This run uses the ASAP7 PDK with modified .lib files. The gates' delay, capacitance and power values were changed, so the results differ from those of the original ASAP7. The other PDK files (.lef, .gds, wire RC) are unchanged.

==> src/rtl/binary_game_core.sv <==
// Round-based binary-counting game engine: draws non-zero targets from a free-running
// LFSR, scores held matches as hits, counts timeouts as misses, and stops after ROUNDS.
module binary_game_core #(
  parameter int unsigned      WIDTH          = 8,
  parameter int unsigned      ROUNDS         = 10,
  parameter int unsigned      TIMEOUT_CYCLES = 0,
  parameter int unsigned      HOLD_CYCLES    = 1,
  parameter logic [WIDTH-1:0] LFSR_TAPS      = 8'hB8,
  parameter logic [WIDTH-1:0] LFSR_SEED      = 8'h01
) (
  input  logic                            clk,
  input  logic                            rst,
  input  logic [WIDTH-1:0]                switches,
  input  logic                            start,
  output logic [WIDTH-1:0]                target,
  output logic                            new_target,
  output logic                            target_valid,
  output logic                            hit,
  output logic                            miss,
  output logic [$clog2(ROUNDS+1)-1:0]     score,
  output logic [$clog2(ROUNDS+1)-1:0]     round,
  output logic                            game_over
);

  localparam int unsigned CW = $clog2(ROUNDS + 1);
  localparam int unsigned TW = $clog2(TIMEOUT_CYCLES + 2);
  localparam int unsigned HW = $clog2(HOLD_CYCLES + 1);
  localparam logic [CW-1:0] ROUNDS_C = CW'(ROUNDS);
  localparam logic [TW-1:0] T_LAST   = TW'(TIMEOUT_CYCLES - 1);
  localparam logic [HW-1:0] H_LAST   = HW'(HOLD_CYCLES - 1);
  localparam logic          TO_EN    = (TIMEOUT_CYCLES != 0);

  typedef enum logic [1:0] {
    S_IDLE = 2'd0,
    S_LOAD = 2'd1,
    S_PLAY = 2'd2,
    S_DONE = 2'd3
  } state_e;

  state_e            state_q, state_d;
  logic [WIDTH-1:0]  lfsr_q, lfsr_d;
  logic [WIDTH-1:0]  target_q, target_d;
  logic              new_target_q, new_target_d;
  logic              hit_q, hit_d;
  logic              miss_q, miss_d;
  logic [CW-1:0]     score_q, score_d;
  logic [CW-1:0]     round_q, round_d;
  logic [TW-1:0]     timer_q, timer_d;
  logic [HW-1:0]     hold_q, hold_d;
  logic              match_s;
  logic              hit_now_s;
  logic              miss_now_s;
  logic [CW-1:0]     round_inc_s;

  // State, LFSR and output registers; reset returns every output to zero.
  always_ff @(posedge clk) begin
    if (rst) begin
      state_q      <= S_IDLE;
      lfsr_q       <= LFSR_SEED;
      target_q     <= '0;
      new_target_q <= 1'b0;
      hit_q        <= 1'b0;
      miss_q       <= 1'b0;
      score_q      <= '0;
      round_q      <= '0;
      timer_q      <= '0;
      hold_q       <= '0;
    end else begin
      state_q      <= state_d;
      lfsr_q       <= lfsr_d;
      target_q     <= target_d;
      new_target_q <= new_target_d;
      hit_q        <= hit_d;
      miss_q       <= miss_d;
      score_q      <= score_d;
      round_q      <= round_d;
      timer_q      <= timer_d;
      hold_q       <= hold_d;
    end
  end

  // Next-state and round bookkeeping.
  always_comb begin
    state_d      = state_q;
    lfsr_d       = {lfsr_q[WIDTH-2:0], ^(lfsr_q & LFSR_TAPS)};
    target_d     = target_q;
    new_target_d = 1'b0;
    hit_d        = 1'b0;
    miss_d       = 1'b0;
    score_d      = score_q;
    round_d      = round_q;
    timer_d      = timer_q;
    hold_d       = hold_q;
    match_s      = (switches == target_q);
    hit_now_s    = 1'b0;
    miss_now_s   = 1'b0;
    round_inc_s  = round_q + CW'(1);

    case (state_q)
      S_IDLE, S_DONE: begin
        if (start) begin
          score_d = '0;
          round_d = '0;
          state_d = S_LOAD;
        end else begin
          state_d = state_q;
        end
      end
      S_LOAD: begin
        // Refusing a target equal to the switches rules out an instant hit.
        if (lfsr_q != switches) begin
          target_d     = lfsr_q;
          timer_d      = '0;
          hold_d       = '0;
          new_target_d = 1'b1;
          state_d      = S_PLAY;
        end else begin
          state_d = S_LOAD;
        end
      end
      S_PLAY: begin
        timer_d    = timer_q + TW'(1);
        hit_now_s  = match_s && (hold_q == H_LAST);
        miss_now_s = TO_EN && (timer_q == T_LAST) && !hit_now_s;
        if (match_s) begin
          hold_d = hold_q + HW'(1);
        end else begin
          hold_d = '0;
        end
        if (hit_now_s) begin
          hit_d   = 1'b1;
          score_d = score_q + CW'(1);
        end else begin
          score_d = score_q;
        end
        if (hit_now_s || miss_now_s) begin
          miss_d  = miss_now_s;
          round_d = round_inc_s;
          state_d = (round_inc_s == ROUNDS_C) ? S_DONE : S_LOAD;
        end else begin
          state_d = S_PLAY;
        end
      end
      default: begin
        state_d = S_IDLE;
      end
    endcase
  end

  assign target       = target_q;
  assign new_target   = new_target_q;
  assign hit          = hit_q;
  assign miss         = miss_q;
  assign score        = score_q;
  assign round        = round_q;
  assign target_valid = (state_q == S_PLAY);
  assign game_over    = (state_q == S_DONE);

endmodule

==> config.mk <==
export PLATFORM = asap7
export DESIGN_NAME = binary_game_core
export DESIGN_NICKNAME = d
export VERILOG_FILES = /design/src/rtl/binary_game_core.sv
export SDC_FILE = /design/constraint.sdc
export NUM_CORES = 1
export LEC_CHECK = 0
export BUFFER_PORTS_ARGS = -buffer_cell BUFx2_ASAP7_75t_R
export CORE_MARGIN = 2
export CORE_UTILIZATION = 50
export CORNER = WC
export CTS_CLUSTER_DIAMETER = 40
export DETAILED_ROUTE_END_ITERATION = 12
export PLACE_DENSITY_LB_ADDON = 0.12
export SLEW_MARGIN = 10
export SYNTH_ARGS = -nofsm -noshare
export SYNTH_HDL_FRONTEND = slang
export SYNTH_SLANG_ARGS = --single-unit
export WC_NLDM_LIB_FILES = /design/modified/asap7sc7p5t_AO_RVT_SS_nldm_211120.lib /design/modified/asap7sc7p5t_INVBUF_RVT_SS_nldm_220122.lib /design/modified/asap7sc7p5t_OA_RVT_SS_nldm_211120.lib /design/modified/asap7sc7p5t_SIMPLE_RVT_SS_nldm_211120.lib /design/modified/asap7sc7p5t_SEQ_RVT_SS_nldm_220123.lib
==> constraint.sdc <==
# times in ps, capacitances in fF
create_clock -name clk -period 790 [get_ports clk]
set_input_delay 79 -clock clk [delete_from_list [all_inputs] [get_ports clk]]
set_output_delay 79 -clock clk [all_outputs]
set_load 1 [all_outputs]
==> asap7_excerpts/config.mk <==
# Excerpt of asap7/config.mk
# The design's config.mk overrides what is set with ?=.
export DONT_USE_CELLS          = *x1p*_ASAP7* *xp*_ASAP7*
export DONT_USE_CELLS          += SDF* ICG*
export IO_PLACER_H             ?= M4
export IO_PLACER_V             ?= M5
export PLACE_DENSITY ?= 0.60
export MIN_ROUTING_LAYER       ?= M2
export MIN_CLK_ROUTING_LAYER   ?= M4
export MAX_ROUTING_LAYER       ?= M7
==> asap7_excerpts/tech.lef <==
# Excerpt of asap7/lef/asap7_tech_1x_201209.lef
LAYER M1
  TYPE ROUTING ;
  DIRECTION VERTICAL ;
  PITCH 0.036 ;
  WIDTH 0.018 ;
END M1
LAYER M2
  TYPE ROUTING ;
  DIRECTION HORIZONTAL ;
  WIDTH 0.018 ;
  PITCH 0.045 0.036 ;
END M2
LAYER M3
  TYPE ROUTING ;
  DIRECTION VERTICAL ;
  PITCH 0.036 ;
  WIDTH 0.018 ;
END M3
LAYER M4
  TYPE ROUTING ;
  DIRECTION HORIZONTAL ;
  PITCH 0.048 ;
  WIDTH 0.024 ;
END M4
LAYER M5
  TYPE ROUTING ;
  DIRECTION VERTICAL ;
  PITCH 0.048 ;
  WIDTH 0.024 ;
END M5
LAYER M6
  TYPE ROUTING ;
  DIRECTION HORIZONTAL ;
  PITCH 0.064 ;
  WIDTH 0.032 ;
END M6
LAYER M7
  TYPE ROUTING ;
  DIRECTION VERTICAL ;
  PITCH 0.064 ;
  WIDTH 0.032 ;
  TYPE ROUTING ;
  DIRECTION VERTICAL ;
END M7
# Excerpt of asap7/lef/asap7sc7p5t_28_R_1x_220121a.lef
SITE asap7sc7p5t
  CLASS CORE ;
  SIZE 0.054 BY 0.270 ;
END asap7sc7p5t
==> asap7_excerpts/setRC.tcl <==
# Excerpt of asap7/setRC.tcl
# Resistance in kohm and capacitance in fF, per um of wire. Final timing uses extracted values instead.
set_layer_rc -layer M2 -resistance 4.62311E-02 -capacitance 1.84542E-01
set_layer_rc -layer M3 -resistance 3.63251E-02 -capacitance 1.53955E-01
set_layer_rc -layer M4 -resistance 2.03083E-02 -capacitance 1.89434E-01
set_layer_rc -layer M5 -resistance 1.93005E-02 -capacitance 1.71593E-01
set_layer_rc -layer M6 -resistance 1.18619E-02 -capacitance 1.76146E-01
set_layer_rc -layer M7 -resistance 1.25311E-02 -capacitance 1.47030E-01
set_wire_rc -signal -resistance 3.23151E-02 -capacitance 1.73323E-01
set_wire_rc -clock -resistance 5.13971E-02 -capacitance 1.44549E-01
==> asap7_excerpts/modified/cells.lib <==
/* Modified .lib (not the original ASAP7 values) */
/* Excerpt of the modified library that the flow read. It holds, for a selection of cell families,
   the type with the most total area after synthesis of the first run. It also covers part of the
   worst setup path after synthesis of the first run. Delay tables are given for some arcs of that
   path, cut to the rows and columns near its slews and loads. Of an arc's conditions, only those
   that set its delay on the path are kept. Further tables are examples, with their first few index
   points only. All files have the units and conditions of the first. Other cells, attributes and
   tables are omitted. */
/* /design/modified/asap7sc7p5t_AO_RVT_SS_nldm_211120.lib (modified) */
library (asap7sc7p5t_AO_RVT_SS_nldm_211120) {
  delay_model : table_lookup;
  capacitive_load_unit (1,ff);
  leakage_power_unit : "1pW";
  time_unit : "1ps";
  voltage_unit : "1V";
  nom_voltage : 0.63;
  lu_table_template (delay_template_7x7_x1) {
    variable_1 : input_net_transition;
    variable_2 : total_output_net_capacitance;
  }
  cell (AO21x1_ASAP7_75t_R) {
    area : 0.08748;
    leakage_power () {
      value : 813.741;
    }
    pin (Y) {
      direction : output;
      function : "(A1 * A2) + (B)";
      max_capacitance : 46.08;
      timing () {
        related_pin : "A1";
        timing_sense : positive_unate;
        timing_type : combinational;
        cell_rise (delay_template_7x7_x1) {
          index_1 ("5, 10, 20");
          index_2 ("0.72, 1.44, 2.88");
          values ( \
            "19.6243, 23.8002, 31.4939", \
            "20.6286, 24.807, 32.4995", \
            "22.5709, 26.722, 34.4171" \
          );
        }
      }
    }
    pin (A1) {
      direction : input;
      capacitance : 0.535086;
      rise_capacitance : 0.535086;
      fall_capacitance : 0.527342;
    }
    pin (A2) {
      direction : input;
      capacitance : 0.549382;
      rise_capacitance : 0.549135;
      fall_capacitance : 0.549382;
    }
    pin (B) {
      direction : input;
      capacitance : 0.550307;
      rise_capacitance : 0.546355;
      fall_capacitance : 0.550307;
    }
  }
}
/* /design/modified/asap7sc7p5t_INVBUF_RVT_SS_nldm_220122.lib (modified) */
library (asap7sc7p5t_INVBUF_RVT_SS_nldm_211120) {
  lu_table_template (delay_template_7x7_x1) {
    variable_1 : input_net_transition;
    variable_2 : total_output_net_capacitance;
  }
  cell (BUFx2_ASAP7_75t_R) {
    area : 0.0729;
    leakage_power () {
      value : 735.501;
    }
    pin (Y) {
      direction : output;
      function : "A";
      max_capacitance : 92.16;
    }
    pin (A) {
      direction : input;
      capacitance : 0.41533;
      rise_capacitance : 0.41533;
      fall_capacitance : 0.415227;
    }
  }
  cell (BUFx6f_ASAP7_75t_R) {
    area : 0.1458;
    pin (Y) {
      direction : output;
      function : "A";
      max_capacitance : 184.32;
      timing () {
        related_pin : "A";
        timing_sense : positive_unate;
        timing_type : combinational;
        cell_fall (delay_template_7x7_x1) {
          index_1 ("5, 10");
          index_2 ("2.88, 5.76");
          values ( \
            "26.7156, 30.5709", \
            "28.8706, 32.6531" \
          );
        }
      }
    }
    pin (A) {
      direction : input;
      capacitance : 0.917777;
      rise_capacitance : 0.917777;
      fall_capacitance : 0.916776;
    }
  }
  cell (INVx1_ASAP7_75t_R) {
    area : 0.04374;
    leakage_power () {
      value : 367.722;
    }
    pin (Y) {
      direction : output;
      function : "!A";
      max_capacitance : 46.08;
      timing () {
        related_pin : "A";
        timing_sense : negative_unate;
        timing_type : combinational;
        cell_rise (delay_template_7x7_x1) {
          index_1 ("5, 10, 20");
          index_2 ("0.72, 1.44");
          values ( \
            "10.3335, 15.2082", \
            "12.1737, 17.0821", \
            "15.8184, 20.83" \
          );
        }
      }
    }
    pin (A) {
      direction : input;
      capacitance : 0.486163;
      rise_capacitance : 0.486163;
      fall_capacitance : 0.485614;
    }
  }
}
/* /design/modified/asap7sc7p5t_OA_RVT_SS_nldm_211120.lib (modified) */
library (asap7sc7p5t_OA_RVT_SS_nldm_211120) {
  lu_table_template (delay_template_7x7_x1) {
    variable_1 : input_net_transition;
    variable_2 : total_output_net_capacitance;
  }
  cell (OA211x2_ASAP7_75t_R) {
    area : 0.11664;
    leakage_power () {
      value : 1930.46;
    }
    pin (Y) {
      direction : output;
      function : "(A1 * B * C) + (A2 * B * C)";
      max_capacitance : 92.16;
    }
    pin (A1) {
      direction : input;
      capacitance : 0.561122;
      rise_capacitance : 0.558067;
      fall_capacitance : 0.561122;
    }
    pin (A2) {
      direction : input;
      capacitance : 0.59694;
      rise_capacitance : 0.59694;
      fall_capacitance : 0.596382;
    }
    pin (B) {
      direction : input;
      capacitance : 0.452528;
      rise_capacitance : 0.452528;
      fall_capacitance : 0.446319;
    }
    pin (C) {
      direction : input;
      capacitance : 0.465193;
      rise_capacitance : 0.465193;
      fall_capacitance : 0.456654;
    }
  }
  cell (OAI21x1_ASAP7_75t_R) {
    area : 0.11664;
    pin (Y) {
      direction : output;
      function : "(!A1 * !A2) + (!B)";
      max_capacitance : 46.08;
      timing () {
        related_pin : "B";
        timing_sense : negative_unate;
        timing_type : combinational;
        when : "(!A1 * A2)";
        cell_rise (delay_template_7x7_x1) {
          index_1 ("20, 40, 80");
          index_2 ("0.72, 1.44, 2.88");
          values ( \
            "10.2391, 12.5568, 16.3089", \
            "13.5159, 16.753, 21.764", \
            "17.5713, 22.1574, 29.286" \
          );
        }
      }
    }
    pin (A1) {
      direction : input;
      capacitance : 1.27502;
      rise_capacitance : 1.27502;
      fall_capacitance : 1.26292;
    }
    pin (A2) {
      direction : input;
      capacitance : 1.08422;
      rise_capacitance : 1.08422;
      fall_capacitance : 1.0819;
    }
    pin (B) {
      direction : input;
      capacitance : 1.44777;
      rise_capacitance : 1.44663;
      fall_capacitance : 1.44777;
    }
  }
}
/* /design/modified/asap7sc7p5t_SIMPLE_RVT_SS_nldm_211120.lib (modified) */
library (asap7sc7p5t_SIMPLE_RVT_SS_nldm_211120) {
  lu_table_template (delay_template_7x7_x1) {
    variable_1 : input_net_transition;
    variable_2 : total_output_net_capacitance;
  }
  power_lut_template (power_template_7x7_x1) {
    variable_1 : input_transition_time;
    variable_2 : total_output_net_capacitance;
  }
  cell (AND2x2_ASAP7_75t_R) {
    area : 0.08748;
    leakage_power () {
      value : 1309.91;
    }
    pin (Y) {
      direction : output;
      function : "(A * B)";
      max_capacitance : 92.16;
      timing () {
        related_pin : "A";
        timing_sense : positive_unate;
        timing_type : combinational;
        cell_rise (delay_template_7x7_x1) {
          index_1 ("5, 10");
          index_2 ("1.44, 2.88");
          values ( \
            "26.3484, 31.6315", \
            "27.6761, 32.9567" \
          );
        }
      }
    }
    pin (A) {
      direction : input;
      capacitance : 0.50567;
      rise_capacitance : 0.50567;
      fall_capacitance : 0.493984;
    }
    pin (B) {
      direction : input;
      capacitance : 0.554138;
      rise_capacitance : 0.553573;
      fall_capacitance : 0.554138;
    }
  }
  cell (NAND2x1_ASAP7_75t_R) {
    area : 0.08748;
    leakage_power () {
      value : 407.96;
    }
    pin (Y) {
      direction : output;
      function : "(!A) + (!B)";
      max_capacitance : 46.08;
      timing () {
        related_pin : "A";
        timing_sense : negative_unate;
        timing_type : combinational;
        cell_rise (delay_template_7x7_x1) {
          index_1 ("5, 10, 20");
          index_2 ("0.72, 1.44");
          values ( \
            "15.5491, 20.4795", \
            "17.257, 22.2298", \
            "20.9319, 25.8744" \
          );
        }
      }
      internal_power () {
        related_pin : "B";
        rise_power (power_template_7x7_x1) {
          index_1 ("5, 10");
          index_2 ("0.72, 1.44");
          values ( \
            "0.198188, 0.204387", \
            "0.190048, 0.19781" \
          );
        }
      }
    }
    pin (A) {
      direction : input;
      capacitance : 0.869405;
      rise_capacitance : 0.869405;
      fall_capacitance : 0.838875;
    }
    pin (B) {
      direction : input;
      capacitance : 0.868977;
      rise_capacitance : 0.868891;
      fall_capacitance : 0.868977;
    }
  }
  cell (NOR2x1_ASAP7_75t_R) {
    area : 0.08748;
    leakage_power () {
      value : 879.144;
    }
    pin (Y) {
      direction : output;
      function : "(!A * !B)";
      max_capacitance : 46.08;
      timing () {
        related_pin : "A";
        timing_sense : negative_unate;
        timing_type : combinational;
        cell_rise (delay_template_7x7_x1) {
          index_1 ("5, 10");
          index_2 ("0.72, 1.44");
          values ( \
            "14.6419, 19.5245", \
            "16.3556, 21.2745" \
          );
        }
      }
    }
    pin (A) {
      direction : input;
      capacitance : 1.10004;
      rise_capacitance : 1.06832;
      fall_capacitance : 1.10004;
    }
    pin (B) {
      direction : input;
      capacitance : 1.11812;
      rise_capacitance : 1.11812;
      fall_capacitance : 1.1161;
    }
  }
  cell (OR2x2_ASAP7_75t_R) {
    area : 0.08748;
    pin (Y) {
      direction : output;
      function : "(A) + (B)";
      max_capacitance : 92.16;
      timing () {
        related_pin : "B";
        timing_sense : positive_unate;
        timing_type : combinational;
        cell_fall (delay_template_7x7_x1) {
          index_1 ("20, 40, 80");
          index_2 ("1.44, 2.88, 5.76");
          values ( \
            "49.2695, 55.9171, 66.8536", \
            "57.196, 63.791, 74.6695", \
            "69.7629, 76.653, 87.8883" \
          );
        }
      }
    }
    pin (A) {
      direction : input;
      capacitance : 0.548719;
      rise_capacitance : 0.538986;
      fall_capacitance : 0.548719;
    }
    pin (B) {
      direction : input;
      capacitance : 0.564712;
      rise_capacitance : 0.564712;
      fall_capacitance : 0.563545;
    }
  }
  cell (OR4x1_ASAP7_75t_R) {
    area : 0.10206;
    leakage_power () {
      value : 526.805;
    }
    pin (Y) {
      direction : output;
      function : "(A) + (B) + (C) + (D)";
      max_capacitance : 46.08;
    }
    pin (A) {
      direction : input;
      capacitance : 0.642626;
      rise_capacitance : 0.642626;
      fall_capacitance : 0.639357;
    }
    pin (B) {
      direction : input;
      capacitance : 0.591461;
      rise_capacitance : 0.584038;
      fall_capacitance : 0.591461;
    }
    pin (C) {
      direction : input;
      capacitance : 0.586789;
      rise_capacitance : 0.577619;
      fall_capacitance : 0.586789;
    }
    pin (D) {
      direction : input;
      capacitance : 0.608937;
      rise_capacitance : 0.597738;
      fall_capacitance : 0.608937;
    }
  }
  cell (OR5x1_ASAP7_75t_R) {
    area : 0.11664;
    pin (Y) {
      direction : output;
      function : "(A) + (B) + (C) + (D) + (E)";
      max_capacitance : 46.08;
      timing () {
        related_pin : "D";
        timing_sense : positive_unate;
        timing_type : combinational;
        cell_fall (delay_template_7x7_x1) {
          index_1 ("5, 10, 20, 40");
          index_2 ("0.72, 1.44");
          values ( \
            "88.3234, 97.3221", \
            "89.7514, 98.7515", \
            "92.2292, 101.227", \
            "96.4096, 105.401" \
          );
        }
      }
    }
    pin (A) {
      direction : input;
      capacitance : 0.560347;
      rise_capacitance : 0.560347;
      fall_capacitance : 0.557932;
    }
    pin (B) {
      direction : input;
      capacitance : 0.504297;
      rise_capacitance : 0.497063;
      fall_capacitance : 0.504297;
    }
    pin (C) {
      direction : input;
      capacitance : 0.502505;
      rise_capacitance : 0.493088;
      fall_capacitance : 0.502505;
    }
    pin (D) {
      direction : input;
      capacitance : 0.50399;
      rise_capacitance : 0.492898;
      fall_capacitance : 0.50399;
    }
    pin (E) {
      direction : input;
      capacitance : 0.547137;
      rise_capacitance : 0.534898;
      fall_capacitance : 0.547137;
    }
  }
  cell (OR5x2_ASAP7_75t_R) {
    area : 0.13122;
    pin (Y) {
      direction : output;
      function : "(A) + (B) + (C) + (D) + (E)";
      max_capacitance : 92.16;
      timing () {
        related_pin : "E";
        timing_sense : positive_unate;
        timing_type : combinational;
        cell_fall (delay_template_7x7_x1) {
          index_1 ("20, 40, 80");
          index_2 ("2.88, 5.76");
          values ( \
            "124.376, 140.414", \
            "128.34, 144.333", \
            "134.833, 150.781" \
          );
        }
      }
    }
    pin (A) {
      direction : input;
      capacitance : 0.559558;
      rise_capacitance : 0.559558;
      fall_capacitance : 0.551419;
    }
    pin (B) {
      direction : input;
      capacitance : 0.501205;
      rise_capacitance : 0.497062;
      fall_capacitance : 0.501205;
    }
    pin (C) {
      direction : input;
      capacitance : 0.499288;
      rise_capacitance : 0.492809;
      fall_capacitance : 0.499288;
    }
    pin (D) {
      direction : input;
      capacitance : 0.502007;
      rise_capacitance : 0.493296;
      fall_capacitance : 0.502007;
    }
    pin (E) {
      direction : input;
      capacitance : 0.545804;
      rise_capacitance : 0.534341;
      fall_capacitance : 0.545804;
    }
  }
  cell (TIELOx1_ASAP7_75t_R) {
    area : 0.04374;
    leakage_power () {
      value : 0.965288;
    }
    pin (L) {
      direction : output;
      function : "0";
    }
  }
  cell (XNOR2x1_ASAP7_75t_R) {
    area : 0.17496;
    pin (Y) {
      direction : output;
      function : "(A * B) + (!A * !B)";
      max_capacitance : 46.08;
      timing () {
        related_pin : "B";
        timing_sense : positive_unate;
        timing_type : combinational;
        when : "A";
        cell_fall (delay_template_7x7_x1) {
          index_1 ("5, 10, 20");
          index_2 ("0.72, 1.44");
          values ( \
            "19.459, 22.3151", \
            "20.8147, 23.6696", \
            "23.5668, 26.4247" \
          );
        }
      }
    }
    pin (A) {
      direction : input;
      capacitance : 1.15627;
      rise_capacitance : 1.14635;
      fall_capacitance : 1.15627;
    }
    pin (B) {
      direction : input;
      capacitance : 1.16359;
      rise_capacitance : 1.15881;
      fall_capacitance : 1.16359;
    }
  }
  cell (XOR2x2_ASAP7_75t_R) {
    area : 0.16038;
    leakage_power () {
      value : 1382.44;
    }
    pin (Y) {
      direction : output;
      function : "(A * !B) + (!A * B)";
      max_capacitance : 92.16;
      internal_power () {
        related_pin : "B";
        when : "!A";
        rise_power (power_template_7x7_x1) {
          index_1 ("5, 10, 20");
          index_2 ("1.44, 2.88");
          values ( \
            "0.159668, 0.164551", \
            "0.158688, 0.163374", \
            "0.157363, 0.161863" \
          );
        }
      }
    }
    pin (A) {
      direction : input;
      capacitance : 0.703222;
      rise_capacitance : 0.650311;
      fall_capacitance : 0.703222;
    }
    pin (B) {
      direction : input;
      capacitance : 0.747959;
      rise_capacitance : 0.747959;
      fall_capacitance : 0.741316;
    }
  }
}
/* /design/modified/asap7sc7p5t_SEQ_RVT_SS_nldm_220123.lib (modified) */
library (asap7sc7p5t_SEQ_RVT_SS_nldm_220123) {
  lu_table_template (delay_template_7x7) {
    variable_1 : input_net_transition;
    variable_2 : total_output_net_capacitance;
  }
  power_lut_template (passive_power_template_7x1) {
    variable_1 : input_transition_time;
  }
  cell (DFFHQNx1_ASAP7_75t_R) {
    area : 0.2916;
    leakage_power () {
      value : 1227.81;
    }
    pin (QN) {
      direction : output;
      function : "IQN";
      max_capacitance : 46.08;
      timing () {
        related_pin : "CLK";
        timing_sense : non_unate;
        timing_type : rising_edge;
        cell_rise (delay_template_7x7) {
          index_1 ("5, 10");
          index_2 ("0.72, 1.44");
          values ( \
            "61.3152, 68.1159", \
            "62.9234, 69.7195" \
          );
        }
      }
    }
    pin (CLK) {
      direction : input;
      capacitance : 0.388575;
      rise_capacitance : 0.388513;
      fall_capacitance : 0.388575;
      internal_power () {
        when : "(!D * !QN)";
        fall_power (passive_power_template_7x1) {
          index_1 ("5, 10");
          values ( \
            "0.469354, 0.467167" \
          );
        }
      }
    }
    pin (D) {
      direction : input;
      capacitance : 0.456512;
      rise_capacitance : 0.456512;
      fall_capacitance : 0.451232;
    }
    ff (IQN,IQNN) {
      clocked_on : "CLK";
      next_state : "!D";
    }
  }
}
Results with the modified .lib:
---- Word level (Yosys, flattened, before mapping) ----
Cells that the tools add are included.
word-level totals
  input port bits ......................... 11
  logic and storage cells ................. 49
  flip-flop bits (word level) ............. 29
operators by class
  $add $sub $neg .......................... 3
  reductions and logical operators ........ 11
  muxes and demuxes ....................... 15
  bitwise logic cells ..................... 3
  equality and inequality tests ........... 9
operators by type and width
  operator                                                count
  one-hot mux 4 bit (2 select lines)                      2
  2-to-1 mux 4 bit                                        3
  adder 4 x 1 -> 4 bit (second input constant)            2
  equality test 8 bit                                     1
  2-to-1 mux 2 bit                                        4
  inequality test 8 bit                                   1
  XOR reduction 8 bit                                     1
  one-hot mux 2 bit (3 select lines)                      1
  OR reduction 2 bit                                      3
  equality test 2 bit (second input constant)             2
  equality test 4 bit (second input constant)             1
  2-to-1 mux 1 bit                                        4
  inequality test 2 bit (second input constant)           2
  AND reduction 2 bit                                     2
  nonzero test 2 bit                                      2
  NOT 1 bit                                               3
  AND reduction 3 bit                                     1
  equality test 2 x 1 -> 1 bit (second input constant)    1
  zero test 2 bit                                         1
  inequality test 2 x 1 -> 1 bit (second input constant)  1
  one-hot mux 1 bit (2 select lines)                      1
  adder 1 bit (second input constant)                     1
  logical AND 1 bit                                       1

---- Longest topological paths before layout ----
Gate-level depths: netlist of the first run.
  depth in word-level cells ............... 5
  depth in mapped cells ................... 7

---- Least setup slack after synthesis of the first run ----
Ideal clock, no wire load.
  kind .................................... input port to flip-flop
  start ................................... in switches[3]
  end ..................................... reg score_q[0], in the netlist score[0]
  stages .................................. 6
  path slack .............................. 334.0 ps
  path buffers ............................ 1
  required time ........................... 763.3 ps
  data arrival time ....................... 429.3 ps
  library setup time ...................... 26.7 ps
  path through ............................ BUFx6f > XNOR2x1 > OR5x1 > OR5x2 > OR2x2 > OAI21x1
on the way
  cells in the longest elaborated chain, start to end .. 4
ends and longest elaborated chain
  element                                          line  text
  start: declaration                               13    input logic [WIDTH-1:0] switches,
  equality test 8 bit                              94    match_s = (switches == target_q);
  logical AND 1 bit                                123   hit_now_s = match_s && (hold_q == H_LAST);
  inequality test 2 x 1 -> 1 bit (no source line)  n/a
  AND reduction 3 bit (no source line)             n/a
  end signal: assignment                           75    score_q <= score_d;
  end: declaration                                 46    logic [CW-1:0] score_q, score_d;
Every way passes these cells.
A chain may end at the register's enable or synchronous reset.

---- Worst setup path after layout of the first run ----
  start ................................... reg target_q[3], in the netlist target[3]
  end ..................................... reg score_q[0], in the netlist score[0]
on the way
  cells in the longest elaborated chain, start to end .. 4
ends and longest elaborated chain
  element                                          line  text
  start: declaration                               42    logic [WIDTH-1:0] target_q, target_d;
  start signal: assignment                         71    target_q <= target_d;
  equality test 8 bit                              94
  logical AND 1 bit                                123
  inequality test 2 x 1 -> 1 bit (no source line)  n/a
  AND reduction 3 bit (no source line)             n/a
Every way passes these cells.

---- The excerpt's cells in the synthesized netlist of the first run ----
instances and area
  cell                           count  area of all instances (µm²)
  DFFHQNx1                       29     8.456
  XOR2x2                         14     2.245
  NAND2x1                        17     1.487
  INVx1                          27     1.181
  NOR2x1                         13     1.137
  OA211x2                        9      1.050
  OAI21x1                        7      0.816
  OR4x1                          7      0.714
  XNOR2x1                        4      0.700
  AND2x2                         6      0.525
  OR2x2                          6      0.525
  BUFx2                          7      0.510
  OR5x1                          4      0.467
  AO21x1                         5      0.437
  BUFx6f                         2      0.292
  OR5x2                          1      0.131
  TIELOx1                        1      0.044
  types not in the excerpt (13)  29     3.441
  all cells                      188    24.159

---- Slew, load and delay along the worst setup path after synthesis of the first run ----
Ideal clock, no wire load.
launch
  kind .................................... input port to flip-flop
  arrival at the input port ............... 79.0 ps
arc by arc
  cell     timing arc  transitions  slew at the input (ps)  fanout  load (fF)  cell delay (ps)  output arrival (ps)
  BUFx6f   A->Y        fall->fall   0.0                     6       5.01       27.5             106.5
  XNOR2x1  B->Y        fall->fall   18.0                    2       1.10       24.5             131.0
  OR5x1    D->Y        fall->fall   16.0                    1       0.55       89.1             220.0
  OR5x2    E->Y        fall->fall   31.0                    7       4.38       134.9            354.9
  OR2x2    B->Y        fall->fall   62.6                    1       1.45       64.3             419.2
  OAI21x1  B->Y        fall->rise   24.2                    1       0.46       10.0             429.3
end of the path
  data arrival time ....................... 429.3 ps
  required time ........................... 763.3 ps
  path slack .............................. 334.0 ps

Results with the modified .lib:
==> results.json, run 1 <==
{
  "setup_tns_ps": 0,
  "crit_chain": "XNOR2x1 > OR5x1 > OR5x2 > OR2x2 > OAI21x1",
  "critical_path_class": "reg2reg",
  "dieArea_um2": 120,
  "cts_buffer_depth": 2,
  "layout_commonest_cell": "BUFx2",
  "r2r_start": "target[3]$_SDFFE_PP0P_",
  "start_util_pct": 52.2,
  "grt_usage_pct": 4.60,
  "fin_worst_skew_ps": 7.76,
  "grt_pass1_vias": 1548,
  "hold_viol": 0,
  "ys_top_cells_by_area": "DFFHQNx1, XOR2x2, NAND2x1",
  "final_util_pct": 59.3,
  "worstHoldPathCells": 4,
  "place_area_um2": 26.8,
  "synth_top_area_share_pct": 35.0,
  "rsz0062_at_grt": "no",
  "ys_types": 30,
  "synth_xor_xnor_area_share_pct": 13.5,
  "num_rows": 25,
  "grt_max_degree": 19,
  "status": "finished, final reports clean",
  "clk_latency_ps": 81,
  "vias_per_cell": 6.24,
  "ys_seq_area_share_pct": 35.0,
  "drc": 0,
  "clkSinkCount": 29,
  "worstPathRequired_ps": 849,
  "ys_warn_count": 1,
  "min_from": "start",
  "syn_to_final_growth_pct": 13.6,
  "fmax_ghz": 2.11,
  "die_y_um": 11.0,
  "crit_fanout": 7,
  "postRouteAntennaNets": 0,
  "grt-ovfl-total": 0,
  "clk_pin_slew_ps": 48,
  "synth.cell_area_um2": 24.2,
  "hpwl_um": 358,
  "diodes": 0,
  "final_area_um2": 27.5,
  "synth_fa_ha_area_share_pct": 0,
  "hold_class": "in2reg",
  "vias": 1654,
  "avgSynthCellArea_um2": 0.129,
  "synth-simple-area-share_pct": 28.1,
  "clockRootBuffer": "BUFx2",
  "postCtsHoldBufs": 0,
  "netlist_instances": 188,
  "h-tree-depth": 2,
  "routedWlPerCell_um": 1.68,
  "core_um2": 46.3,
  "port_buffers": 30,
  "die_w_um": 11.0,
  "peakVddDrop_v": 0.000836,
  "cpPeakStageDelay_ps": 141,
  "critical-path-slowest-cell": "OR5x2",
  "post_route_cells_drive_above_1_share_pct": 36.7,
  "relSlewSlack_pct": 38.7,
  "postRouteWirelength_um": 445,
  "layout.nets": 225,
  "mostFrequentLayoutCells": "BUFx2, DFFHQNx1, INVx1, NAND2x1, XOR2x2",
  "cts_resized": 0,
  "endpoint_kind": "register",
  "cts_buffers": 5,
  "cellLeakagePower_nw": 160,
  "worst_pin_slew_ps": 196,
  "pin_count": 32,
  "setup_violations": 0,
  "fin_crit_sh_pct": 60.1,
  "drtPass1Iterations": 4,
  "drt-initial-drc-count": 40,
  "synth-compound-area-share_pct": 14.3,
  "grt_pass1_wl_um": 723,
  "place_congestion": 0.518,
  "synth_comb_area_leader": "simple AND/OR/NAND/NOR gates",
  "ys_seq_elements": 29,
  "drv_slew": 0,
  "timing.final.crit_period_ps": 475,
  "cp-start-kind": "register",
  "worstPathArrival_ps": 533,
  "r2r_cells": 5,
  "synth_nets": 199,
  "drv_cap": 0,
  "cts_setup_buffers": 0,
  "powerDensity_nw_per_um2": 3490,
  "cts_tree": "done",
  "yosys.area.top_type": "DFFHQNx1",
  "critPathLaunch": "target[3]$_SDFFE_PP0P_"
}
==> metrics by stage <==
step	cells	worst slack (ps)	hold slack (ps)	power, mW
after floorplan	188	334	68.0	0.0712
after global placement	257	300	70.4	0.0759
after detailed placement	257	296	71.1	0.0762
after CTS	265	313	37.1	0.0964
after global routing	265	303	35.6	0.0989
final	265	315	39.5	0.0958
==> synthesized netlist by cell type, drive strengths merged <==
cell	instances
OR3	6
OAI22	1
OA211	9
AND4	4
OA222	1
NAND2	17
OR4	7
OA21	1
DFFHQN	29
AND3	3
TIELO	1
XNOR2	6
BUF	11
AND2	6
INV	27
NAND3	3
AOI21	3
AO21	5
AOI22	1
NOR2	13
XOR2	14
OAI21	7
AO31	1
AND5	1
OR5	5
OR2	6
==> registers in the layout, indices dropped and copies added, names as in the netlist <==
signal / cells
hit: 1
new_target: 1
state_q: 2
lfsr_q: 8
target: 8
hold_q: 1
round: 4
score: 4
==> worst paths after layout <==
check,slack (ps),endpoint
hold reg to reg,70,score[3]$_SDFFE_PP0P_
setup / recovery,315,score[0]$_SDFFE_PP0P_
hold / removal,40,state_q[1]$_SDFFE_PP0P_
setup reg to reg,315,score[0]$_SDFFE_PP0P_
==> layout make-up <==
type	count	area (µm²)
Fill cell	270	18.8
Multi-Input combinational cell	120	13.5
Sequential cell	29	8.46
Timing Repair Buffer	30	2.19
Tap cell	50	1.46
Inverter	27	1.18
Clock buffer	7	0.554
Clock inverter	1	0.0729
Tie cell	1	0.0437
==> report_power, final <==
group / switching [mW] / internal [mW]
Clock: 0.0104 / 0.0109
Sequential: 0.00381 / 0.0403
Combinational: 0.0131 / 0.0171
==> routing by layer <==
metal  vias to the layer above  global-route usage (%)  wire length (µm)
M6                           0                       0                 0
M3                          85                    8.48               209
M5                           0                    1.66                21
M2                         880                    9.85               177
M7                           -                       0                 0
M4                          24                    2.48                37
M1                         665                       -                 -
==> kinds of logic after synthesis <==
family          Yosys count
other cells               1
simple gates             71
flops                    29
buf+inv                  38
compound gates           29
xor+xnor                 20
==> critical path: cells and delay by family (launching register included) <==
kind                      cells  cell delay (ps)
xor gates and xnor gates      1               36
AOI/OAI and AO/OA             1               10
and+or+nand+nor               3              301
DFF                           1              105
No activity file was read; power rests on OpenSTA's default activity.
==> run 2: changes to the inputs <==
--- a/config.mk
+++ b/config.mk
@@ -5,6 +5,7 @@
 export SDC_FILE = /design/constraint.sdc
 export NUM_CORES = 1
 export LEC_CHECK = 0
+export ABC_AREA = 1
 export BUFFER_PORTS_ARGS = -buffer_cell BUFx2_ASAP7_75t_R
 export CORE_MARGIN = 2
 export CORE_UTILIZATION = 50
==> constraint.sdc (replaced) <==
# times in ps, capacitances in fF
create_clock -name clk -period 456 [get_ports clk]
set_input_delay 45.6 -clock clk [delete_from_list [all_inputs] [get_ports clk]]
set_output_delay 45.6 -clock clk [all_outputs]
set_load 1 [all_outputs]
Results with the modified .lib:
==> run 2 against run 1 <==
Synthesized cell count grew 13%; hold slack got worse by 18 ps; critical path depth down 1; clock power grew 74%; design area is 7.4% higher; critical path type is now reg2out; cell count grew 9.8%; critical endpoint is now target_valid; clock skew is 0.31 ps higher; die area increased by 7.1%; utilization fell by 1.2 points.
==> results.json, run 2 <==
{
  "mostFrequentLayoutCells": "BUFx2, INVx1, DFFHQNx1, NAND2x1, NOR2x1",
  "synth_top_flop_cell": "DFFHQNx1",
  "netlist_instances": 212,
  "clkSinkCount": 29,
  "yosys.area.top_type": "DFFHQNx1",
  "cellLeakagePower_nw": 171,
  "cts_setup_buffers": 0,
  "port_buffers": 30,
  "critical_path_class": "reg2out",
  "p_clk_share_pct": 20.4,
  "pwr-share-seq_pct": 43.1,
  "hold_class": "in2reg",
  "synth_top_area_share_pct": 31.5,
  "grt_usage_pct": 4.56,
  "cts_resized": 0,
  "die_w_um": 11.3,
  "hold_viol": 0,
  "h-tree-depth": 2,
  "worstPathRequired_ps": 410,
  "vias": 1652,
  "rsz0062_at_grt": "no",
  "powerDensity_nw_per_um2": 6190,
  "clk_latency_ps": 81,
  "timing.final.crit_period_ps": 406,
  "ys_warn_count": 1,
  "start_util_pct": 52.9,
  "drtPass1Iterations": 4,
  "wl_m2_um": 200,
  "peakVddDrop_v": 0.00131,
  "hpwl_um": 365,
  "p_int_mw": 0.126,
  "diodes": 0,
  "m4WireLength_um": 36,
  "cts_tree": "done",
  "cp-start-kind": "register",
  "postRouteWirelength_um": 448,
  "yosysMostFrequentCell": "INVx1",
  "ys_seq_elements": 29,
  "num_rows": 26,
  "cts_buffer_depth": 2,
  "cts_buffers": 5,
  "drv_slew": 0,
  "fin_crit_sh_pct": 89.0,
  "ys_top_cells_by_area": "DFFHQNx1, XOR2x2, AOI21x1",
  "fin_ws_ps": 50.0,
  "layout_commonest_cell": "BUFx2",
  "drv_cap": 0,
  "place_congestion": 0.527,
  "endpoint_kind": "output port",
  "setup_tns_ps": 0,
  "grt_pass1_wl_um": 733,
  "routedWlPerCell_um": 1.54,
  "wl_m3_um": 188,
  "synth_top_cells_by_count": "INVx1, DFFHQNx1, NAND2x1, NOR2x1, AOI21x1",
  "grt_max_degree": 19,
  "synth.cell_area_um2": 26.9,
  "clk_pin_slew_ps": 48,
  "vias_per_cell": 5.68,
  "layout.nets": 249,
  "dieArea_um2": 128,
  "syn_to_final_growth_pct": 9.71,
  "postRouteAntennaNets": 0,
  "comb_power_share_pct": 36.5,
  "setup_violations": 0,
  "ys_seq_area_share_pct": 31.5,
  "crit_chain": "INVx1 > NOR2x1 > BUFx3 > BUFx2",
  "final_util_pct": 58.1,
  "relSlewSlack_pct": 54.9,
  "postCtsHoldBufs": 0,
  "p_sw_share_pct": 31.1,
  "async_flop_share_pct": 0,
  "ys_types": 30,
  "drt-initial-drc-count": 40,
  "fin_worst_skew_ps": 8.08,
  "fmax_ghz": 2.46,
  "worst_pin_slew_ps": 144,
  "avgSynthCellArea_um2": 0.127,
  "worstPathArrival_ps": 360,
  "drc": 0,
  "clockRootBuffer": "BUFx2",
  "post_route_cells_drive_above_1_share_pct": 32.2,
  "post-place-ws_ps": 71.8,
  "r2r_cells": 7,
  "cpPeakStageDelay_ps": 94,
  "critical-path-slowest-cell": "DFFHQNx1",
  "status": "finished, final reports clean",
  "synth_nets": 223,
  "grt-ovfl-total": 0,
  "core_um2": 50.8,
  "worstHoldPathCells": 2,
  "die_y_um": 11.3,
  "crit_fanout": 7,
  "switchingPower_mw": 0.0568,
  "pin_count": 32,
  "grt_pass1_vias": 1527
}
## run 2: cell count changes in the layout (fill, tap and decap cells not counted), moves of 6 or more
cell and change:
NOR2x1 +8, NAND2x1 +9, OR4x1 -7, OA21x2 +10
OR2x2 -6, OA211x2 -9, AOI21x1 +17, INVx1 +8
## run 2: power by group through the flow
stage,registers [mW],logic (mW),clock network (mW)
2_1_floorplan,0.0779,0.0698,0
3_3_place_gp,0.0814,0.0673,0
3_5_place_dp,0.0815,0.0673,0
4_1_cts,0.0788,0.0675,0.0378
5_1_grt,0.0793,0.0701,0.0401
6_report,0.0787,0.0666,0.0372
## run 2: cell families (layout without fill, tap and decap cells)
logic type	count (synthesis)	in the layout	share of synthesized area (%)
buffers and inverters	49	76	13.3
other	1	1	0.163
flip-flops	29	29	31.5
AO/OA/AOI/OAI	48	48	21.1
AND/OR/NAND/NOR	64	64	21.3
XOR/XNOR	21	21	12.6
## run 2: layout make-up
class	count	area [µm²]
Fill cell	303	21.3
Multi-Input combinational cell	133	14.8
Sequential cell	29	8.46
Timing Repair Buffer	32	2.42
Inverter	36	1.62
Tap cell	52	1.52
Clock buffer	7	0.554
Clock inverter	1	0.0729
Tie cell	1	0.0437
## run 2: final timing paths
check                               end               startpoint  slack, ps
hold / removal    round[1]$_SDFFE_PP0P_                      rst         21
setup / recovery           target_valid  state_q[0]$_SDFFE_PP0P_         50
setup reg to reg  round[2]$_SDFFE_PP0P_  state_q[0]$_SDFFE_PP0P_         69
hold reg to reg    lfsr_q[1]$_SDFF_PP0_     lfsr_q[0]$_SDFF_PP1_         81
## run 2: critical path, delay by kind of cell, from the launching register on
family	cells	cell delay, ps
buffers and inverters	3	131
DFF	1	94
and+or+nand+nor	1	56
## run 2: metal layers
layer / part of all wire [%] / track usage [%]
M7: 0 / 0
M3: 42 / 7.98
M6: 0 / 0
M4: 8.0 / 2.14
M2: 45 / 10.6
M5: 4.9 / 1.67
## run 2: stage by stage
step / instances / hold slack [ps] / instance area [µm²] / power [mW]
floorplan: 212 / 73.1 / 26.9 / 0.148
global placement: 283 / 81.6 / 28.9 / 0.149
detailed placement: 283 / 81.2 / 28.9 / 0.149
CTS: 291 / 21.1 / 29.5 / 0.184
global route: 291 / 19.8 / 29.5 / 0.190
finish: 291 / 21.4 / 29.5 / 0.182
